===== src/rtl/aes_pkg.sv =====
// Shared AES-128 key-expansion definitions: forward S-box, round constants,
// word helpers and the key-expander state encoding.
package aes_pkg;

    // Forward S-box, indexed by the input byte
    localparam logic [7:0] SBOX [256] = '{
        8'h63, 8'h7c, 8'h77, 8'h7b, 8'hf2, 8'h6b, 8'h6f, 8'hc5, 8'h30, 8'h01, 8'h67, 8'h2b, 8'hfe, 8'hd7, 8'hab, 8'h76,
        8'hca, 8'h82, 8'hc9, 8'h7d, 8'hfa, 8'h59, 8'h47, 8'hf0, 8'had, 8'hd4, 8'ha2, 8'haf, 8'h9c, 8'ha4, 8'h72, 8'hc0,
        8'hb7, 8'hfd, 8'h93, 8'h26, 8'h36, 8'h3f, 8'hf7, 8'hcc, 8'h34, 8'ha5, 8'he5, 8'hf1, 8'h71, 8'hd8, 8'h31, 8'h15,
        8'h04, 8'hc7, 8'h23, 8'hc3, 8'h18, 8'h96, 8'h05, 8'h9a, 8'h07, 8'h12, 8'h80, 8'he2, 8'heb, 8'h27, 8'hb2, 8'h75,
        8'h09, 8'h83, 8'h2c, 8'h1a, 8'h1b, 8'h6e, 8'h5a, 8'ha0, 8'h52, 8'h3b, 8'hd6, 8'hb3, 8'h29, 8'he3, 8'h2f, 8'h84,
        8'h53, 8'hd1, 8'h00, 8'hed, 8'h20, 8'hfc, 8'hb1, 8'h5b, 8'h6a, 8'hcb, 8'hbe, 8'h39, 8'h4a, 8'h4c, 8'h58, 8'hcf,
        8'hd0, 8'hef, 8'haa, 8'hfb, 8'h43, 8'h4d, 8'h33, 8'h85, 8'h45, 8'hf9, 8'h02, 8'h7f, 8'h50, 8'h3c, 8'h9f, 8'ha8,
        8'h51, 8'ha3, 8'h40, 8'h8f, 8'h92, 8'h9d, 8'h38, 8'hf5, 8'hbc, 8'hb6, 8'hda, 8'h21, 8'h10, 8'hff, 8'hf3, 8'hd2,
        8'hcd, 8'h0c, 8'h13, 8'hec, 8'h5f, 8'h97, 8'h44, 8'h17, 8'hc4, 8'ha7, 8'h7e, 8'h3d, 8'h64, 8'h5d, 8'h19, 8'h73,
        8'h60, 8'h81, 8'h4f, 8'hdc, 8'h22, 8'h2a, 8'h90, 8'h88, 8'h46, 8'hee, 8'hb8, 8'h14, 8'hde, 8'h5e, 8'h0b, 8'hdb,
        8'he0, 8'h32, 8'h3a, 8'h0a, 8'h49, 8'h06, 8'h24, 8'h5c, 8'hc2, 8'hd3, 8'hac, 8'h62, 8'h91, 8'h95, 8'he4, 8'h79,
        8'he7, 8'hc8, 8'h37, 8'h6d, 8'h8d, 8'hd5, 8'h4e, 8'ha9, 8'h6c, 8'h56, 8'hf4, 8'hea, 8'h65, 8'h7a, 8'hae, 8'h08,
        8'hba, 8'h78, 8'h25, 8'h2e, 8'h1c, 8'ha6, 8'hb4, 8'hc6, 8'he8, 8'hdd, 8'h74, 8'h1f, 8'h4b, 8'hbd, 8'h8b, 8'h8a,
        8'h70, 8'h3e, 8'hb5, 8'h66, 8'h48, 8'h03, 8'hf6, 8'h0e, 8'h61, 8'h35, 8'h57, 8'hb9, 8'h86, 8'hc1, 8'h1d, 8'h9e,
        8'he1, 8'hf8, 8'h98, 8'h11, 8'h69, 8'hd9, 8'h8e, 8'h94, 8'h9b, 8'h1e, 8'h87, 8'he9, 8'hce, 8'h55, 8'h28, 8'hdf,
        8'h8c, 8'ha1, 8'h89, 8'h0d, 8'hbf, 8'he6, 8'h42, 8'h68, 8'h41, 8'h99, 8'h2d, 8'h0f, 8'hb0, 8'h54, 8'hbb, 8'h16
    };

    // Round constants for rounds 1..10 (most significant byte of the round word)
    localparam logic [7:0] RCON [1:10] = '{
        8'h01, 8'h02, 8'h04, 8'h08, 8'h10, 8'h20, 8'h40, 8'h80, 8'h1b, 8'h36
    };

    typedef enum logic [1:0] {KX_IDLE, KX_EXPAND, KX_DONE} kx_state_t;

    // Left rotate a word by one byte
    function automatic logic [31:0] rot_word(input logic [31:0] w);
        return {w[23:0], w[31:24]};
    endfunction

    // Apply the S-box to every byte of a word
    function automatic logic [31:0] sub_word(input logic [31:0] w);
        return {SBOX[w[31:24]], SBOX[w[23:16]], SBOX[w[15:8]], SBOX[w[7:0]]};
    endfunction

endpackage


===== src/rtl/aes_sbox.sv =====
// Combinational forward S-box lookup for one byte.
module aes_sbox
    import aes_pkg::*;
(
    input  logic [7:0] data,
    output logic [7:0] result
);

    assign result = SBOX[data];

endmodule


===== src/rtl/aes_key_expander.sv =====
// Iterative AES-128 key expansion, one round key per clock.
// KeySchedule slice i holds round key (10-i): the cipher key is in the top
// slice and the last round key in the bottom slice, decryption order.
// Optional build macro AES_KEYEXP_CACHE_EN: remembers the key of the last
// completed expansion and answers a repeat request without re-expanding.
module aes_key_expander
    import aes_pkg::*;
#(
    parameter int NR = 10
) (
    input  logic          clk,
    input  logic          RESET,
    input  logic          start,
    input  logic [127:0]  Cipherkey,
    output logic [1407:0] KeySchedule,
    output logic          ks_valid,
    output logic          busy
);

    if (NR != 10) begin : g_nr_check
        $error("aes_key_expander supports only NR = 10 (AES-128)");
    end

    kx_state_t    state_reg;
    logic [3:0]   rnd_reg;
    logic [127:0] cur_key_reg;
    logic         ks_valid_reg;
    logic         busy_reg;

    logic [31:0]  rot_w;
    logic [31:0]  sub_w;
    logic [31:0]  temp_w;
    logic [7:0]   rcon_byte;
    logic [127:0] next_key;
    logic         cache_hit;
    logic         load_fire;
    logic         exp_fire;

    genvar gi;

    // Round function datapath: four S-box lanes on the rotated last word
    assign rot_w = rot_word(cur_key_reg[31:0]);
    for (gi = 0; gi < 4; gi++) begin : g_sbox
        aes_sbox u_sbox (
            .data   (rot_w[8*gi +: 8]),
            .result (sub_w[8*gi +: 8])
        );
    end

    // Round constant for the round currently being computed
    always_comb begin
        rcon_byte = 8'h00;
        if (rnd_reg >= 4'd1 && rnd_reg <= 4'd10) begin
            rcon_byte = RCON[rnd_reg];
        end
    end

    assign temp_w = sub_w ^ {rcon_byte, 24'h0};
    assign next_key[127:96] = cur_key_reg[127:96] ^ temp_w;
    assign next_key[95:64]  = cur_key_reg[95:64]  ^ next_key[127:96];
    assign next_key[63:32]  = cur_key_reg[63:32]  ^ next_key[95:64];
    assign next_key[31:0]   = cur_key_reg[31:0]   ^ next_key[63:32];

    assign load_fire = (state_reg == KX_IDLE) && start && !cache_hit;
    assign exp_fire  = (state_reg == KX_EXPAND) && start;

    // Schedule storage: one register per slice with its own write enable
    for (gi = 0; gi <= 10; gi++) begin : g_slice
        logic [127:0] slice_reg;
        logic         wr_en;
        logic [127:0] wr_data;

        if (gi == 10) begin : g_key
            assign wr_en   = load_fire;
            assign wr_data = Cipherkey;
        end else begin : g_round
            assign wr_en   = exp_fire && (rnd_reg == 4'(10 - gi));
            assign wr_data = next_key;
        end

        // Capture the slice's round key; aborted runs leave it untouched
        always_ff @(posedge clk) begin
            if (RESET) begin
                slice_reg <= '0;
            end else if (wr_en) begin
                slice_reg <= wr_data;
            end
        end

        assign KeySchedule[128*gi +: 128] = slice_reg;
    end

`ifdef AES_KEYEXP_CACHE_EN
    logic [127:0] cached_key_reg;
    logic         cached_ok_reg;

    assign cache_hit = cached_ok_reg && (Cipherkey == cached_key_reg);

    // Track the key of the last fully completed expansion
    always_ff @(posedge clk) begin
        if (RESET) begin
            cached_ok_reg  <= 1'b0;
            cached_key_reg <= '0;
        end else if (load_fire) begin
            cached_ok_reg <= 1'b0;
        end else if (state_reg == KX_EXPAND && !start) begin
            cached_ok_reg <= 1'b0;
        end else if (exp_fire && rnd_reg == 4'd10) begin
            cached_ok_reg  <= 1'b1;
            cached_key_reg <= KeySchedule[1407:1280];
        end
    end
`else
    assign cache_hit = 1'b0;
`endif

    // Control FSM: accept, iterate ten rounds, hold completion while start stays high
    always_ff @(posedge clk) begin
        if (RESET) begin
            state_reg    <= KX_IDLE;
            rnd_reg      <= 4'd0;
            cur_key_reg  <= '0;
            ks_valid_reg <= 1'b0;
            busy_reg     <= 1'b0;
        end else begin
            case (state_reg)
                KX_IDLE: begin
                    if (start) begin
                        if (cache_hit) begin
                            state_reg    <= KX_DONE;
                            ks_valid_reg <= 1'b1;
                        end else begin
                            cur_key_reg <= Cipherkey;
                            rnd_reg     <= 4'd1;
                            busy_reg    <= 1'b1;
                            state_reg   <= KX_EXPAND;
                        end
                    end
                end
                KX_EXPAND: begin
                    if (!start) begin
                        state_reg <= KX_IDLE;
                        busy_reg  <= 1'b0;
                        rnd_reg   <= 4'd0;
                    end else begin
                        cur_key_reg <= next_key;
                        if (rnd_reg == 4'd10) begin
                            state_reg    <= KX_DONE;
                            busy_reg     <= 1'b0;
                            ks_valid_reg <= 1'b1;
                        end else begin
                            rnd_reg <= rnd_reg + 4'd1;
                        end
                    end
                end
                KX_DONE: begin
                    if (!start) begin
                        state_reg    <= KX_IDLE;
                        ks_valid_reg <= 1'b0;
                    end
                end
                default: begin
                    state_reg <= KX_IDLE;
                end
            endcase
        end
    end

    assign ks_valid = ks_valid_reg;
    assign busy     = busy_reg;

endmodule


===== config.mk =====
export PLATFORM = asap7
export DESIGN_NAME = aes_key_expander
export DESIGN_NICKNAME = d
export VERILOG_FILES = /design/src/rtl/aes_pkg.sv /design/src/rtl/aes_sbox.sv /design/src/rtl/aes_key_expander.sv
export SDC_FILE = /design/constraint.sdc
export NUM_CORES = 2
export LEC_CHECK = 0
export BUFFER_PORTS_ARGS = -buffer_cell BUFx4_ASAP7_75t_R
export CORE_ASPECT_RATIO = 1.4
export CORE_MARGIN = 2
export CORE_UTILIZATION = 24
export CORNER = BC
export DETAILED_ROUTE_END_ITERATION = 8
export PLACE_DENSITY = 0.45
export SYNTH_ARGS = -nofsm -noshare
export SYNTH_HDL_FRONTEND = slang
export SYNTH_SLANG_ARGS = --single-unit

===== constraint.sdc =====
# times in ps, capacitances in fF
create_clock -name clk -period 340 [get_ports clk]
set_input_delay 34 -clock clk [delete_from_list [all_inputs] [get_ports clk]]
set_output_delay 34 -clock clk [all_outputs]
set_load 10 [all_outputs]

==> summary.txt <==
CTS
  – Max Buffers Root-to-Sink: 4
  – CTS Buf Count: 90
  – CTS H-tree lvls: 3
  – Worst-Skew Late Latency: 106 ps
  – Root buffer cell: BUFx16f
  – Clk pin slew, worst setup/hold paths: 16 ps
  – Sink Count: 1544
  – CTS tree: built

Finish
  – Core Util, Final: 32.1%
  – FF+latch area: 451 um2
  – Fill cell count: 22900
  – Ant diodes: 0
  – Multi-input logic area: 616 um2
  – Commonest non-fill, non-tap cell in the layout: BUFx4
  – Share of layout cells above drive strength 1: 50.4%
  – Most frequent cells in the layout: 1539 x BUFx4, 1525 x DFFHQNx1, 1519 x INVx1
  – Design area: 1600 um2
  – Layout Nets: 12900
  – Largest register FFs: 1408
  – Area Overhead vs Synth: 33.0%
  – Final non-filler cell total: 13800

Worst setup path
  – Critical Path Fanout Max: 19
  – Reg2Reg Depth: 16
  – Crit path largest cell delay: 56 ps
  – Critical Path Source Type: flop
  – Critical Path End Type: flop
  – Critical path's slowest cell: DFFHQNx2
  – Worst-path cell chain: BUFx12f, NOR2x2, BUFx6f, AO21x1, AO221x1, AOI211x1, AOI221x1, BUFx6f, AO211x2, AND4x1, XNOR2x2, BUFx3, BUFx6f, BUFx3, OA21x2, NOR2x1
  – Cell mode on critical path: BUFx6f
  – Critical path class: flop to flop
  – WP data arrival: 477 ps
  – CP required: 427 ps
  – Worst R2R Setup Slack: -50 ps

GRT
  – Vias in the first global route: 94600
  – Global routing usage on M2: 25.8%
  – Global route total overflow: 0
  – GRT Overall Usage: 12.6%
  – M4 usage: 6.87%
  – Global-route wire length before repair: 80000 um
  – GR peak layer: M2
  – Largest net degree at the start of global routing: 143
  – M3 Use GR: 25.3%

Placement
  – I/O Buffers: 1540
  – Cells after DPL: 12500
  – Final HPWL DP: 47900 um
  – Placed Area: 1440 um2
  – Routability cong.: 0.665

Logic synthesis
  – Post-Synthesis Cell Area: 1200 um2
  – Synth cell types: 50
  – Synth Flop Type: DFFHQNx1
  – Sequential share of the synthesized area: 37.5%
  – Avg Cell Area, Syn: 0.122 um2
  – Synthesized net count: 9961
  – #FFs+latches synth: 1544
  – Async S/R FF share, synth: 0%
  – Synth Warn #: 1
  – Post-synthesis cell count: 9830

Die
  – Die area: 5600 um2
  – Die H: 87.7 um
  – Row count: 309
  – Initial core utilization: 24.1%
  – Ports: 1541
  – Die width: 63.8 um
  – CORE AREA: 4980 um2

STA
  – Final Hold Viols: 0
  – Slew margin rel.: 26.7%
  – Worst Hold Slack: 28.0 ps
  – Tmin final: 390 ps
  – Final setup margin: -49.6 ps
  – Clock skew: 17.0 ps
  – Setup violators final: 1218
  – Worst slew pin tran: 234 ps
  – Final Cycle Share: 115%
  – RSZ-0062 raised after global routing: true
  – F_max: 2.57 GHz
  – Pins Over Slew Limit: 0

Status
  – Failing checks: negative setup slack
  – Status: finished, violations left

Routing
  – Initial drt markers: 3123
  – Drt drc: 0
  – WL per Instance: 4.57 um
  – Post-route ant nets: 0
  – DR vias: 114000
  – Detailed-route wire length: 63000 um
  – Drt pass-1 iters: 4
  – Detail-routed via count per cell: 8.30

Power
  – Design Power: 0.0249 W
  – VDD IR max: 11.6 mV
  – Power per cell area: 15600 nW/um2
  – P_leak: 1160 nW

Job
  – Total of max-cap violations: 0

Worst hold path
  – Worst min path class: input port to flop
  – Worst Hold Depth: 6
==> area by class of cell <==
cell class | count | share of cell area, %
Timing Repair Buffer | 3869 | 24.1
Tap cell | 929 | 1.69
Sequential cell | 1544 | 28.2
Clock buffer | 135 | 2.91
Timing Repair inverter | 1 | 0.00365
Clock inverter | 26 | 0.257
Inverter | 1539 | 4.25
Multi-Input combinational cell | 5733 | 38.6
==> metrics by stage <==
stage / setup WS, ps / TNS (ps)
2_1_floorplan: 9.90 / 0
4_1_cts: -38.1 / -15004
3_3_place_gp: -47.2 / -15447
5_1_grt: -52.4 / -27605
3_5_place_dp: -46.3 / -15892
6_report: -49.6 / -21198
==> where the power goes <==
part,switching [W],leakage [nW],internal [W],total [W]
combinational,0.00598,854,0.00492,0.0109
clock,0.00279,49.7,0.00412,0.00691
sequential,0.000113,254,0.00701,0.00712
==> per-layer routing <==
layer / up-vias / wire, um
M6: 12 / 92
M5: 52 / 2910
M7: - / 86
M3: 9584 / 29300
M1: 38900 / -
M4: 1476 / 9070
M2: 64300 / 21500
==> what timing repair did <==
item | CTS | global route
cloned | 11 | 32
hold endpoints to repair | 368 | 0
pin swaps | 96 | 308
resized for setup | 126 | 330
setup endpoints to repair | 1109 | 1311
setup buffers | 77 | 173
hold buffers | 828 | 0
==> synthesized netlist by cell type (all sizes together), types with 57 or more instances <==
cell	number	share of area (%)
NOR2	253	1.9
AO22	58	0.63
AND4	57	0.49
AO32	124	1.2
AND3	192	1.4
AO21	493	3.6
DFFHQN	1544	37
OA21	360	3.1
AOI21	181	1.8
OA211	1292	13
OAI21	76	0.74
INV	1539	5.6
AND2	242	1.8
XNOR2	165	2.2
BUF	1022	6.4
OR2	72	0.52
OR4	62	0.53
AO221	137	1.7
OR3	340	2.5
NAND2	1294	9.4
==> logic make-up (layout without fill, tap and decap cells) <==
group	count (synthesis)	in the layout	synth area share, %
xor gates and xnor gates	208	214	2.79
AOI/OAI and AO/OA	2950	2950	28.6
adders and majority gates	7	7	0.0764
buffers and inverters	2561	5570	12.0
DFF	1544	1544	37.5
and+or+nand+nor	2560	2562	19.0
==> worst max-delay path, delay by kind of cell, from the launching register on <==
kind | cells | cell delay (ps)
buffers and inverters | 6 | 102
AND/OR/NAND/NOR | 3 | 51
XOR/XNOR | 1 | 33
flip-flops | 1 | 56
AO/OA/AOI/OAI | 6 | 116
==> final timing paths <==
kind | endpoint | start
worst max register to register | g_slice[6].slice_reg[25]$_SDFFE_PP0P_ | cur_key_reg[19]$_SDFFE_PP0P_
worst min-delay path | cur_key_reg[25]$_SDFFE_PP0P_ | Cipherkey[25]
worst max-delay path | g_slice[6].slice_reg[25]$_SDFFE_PP0P_ | cur_key_reg[19]$_SDFFE_PP0P_
worst min register to register | cur_key_reg[56]$_SDFFE_PP0P_ | cur_key_reg[56]$_SDFFE_PP0P_
Power figures use the tool's default switching activity.
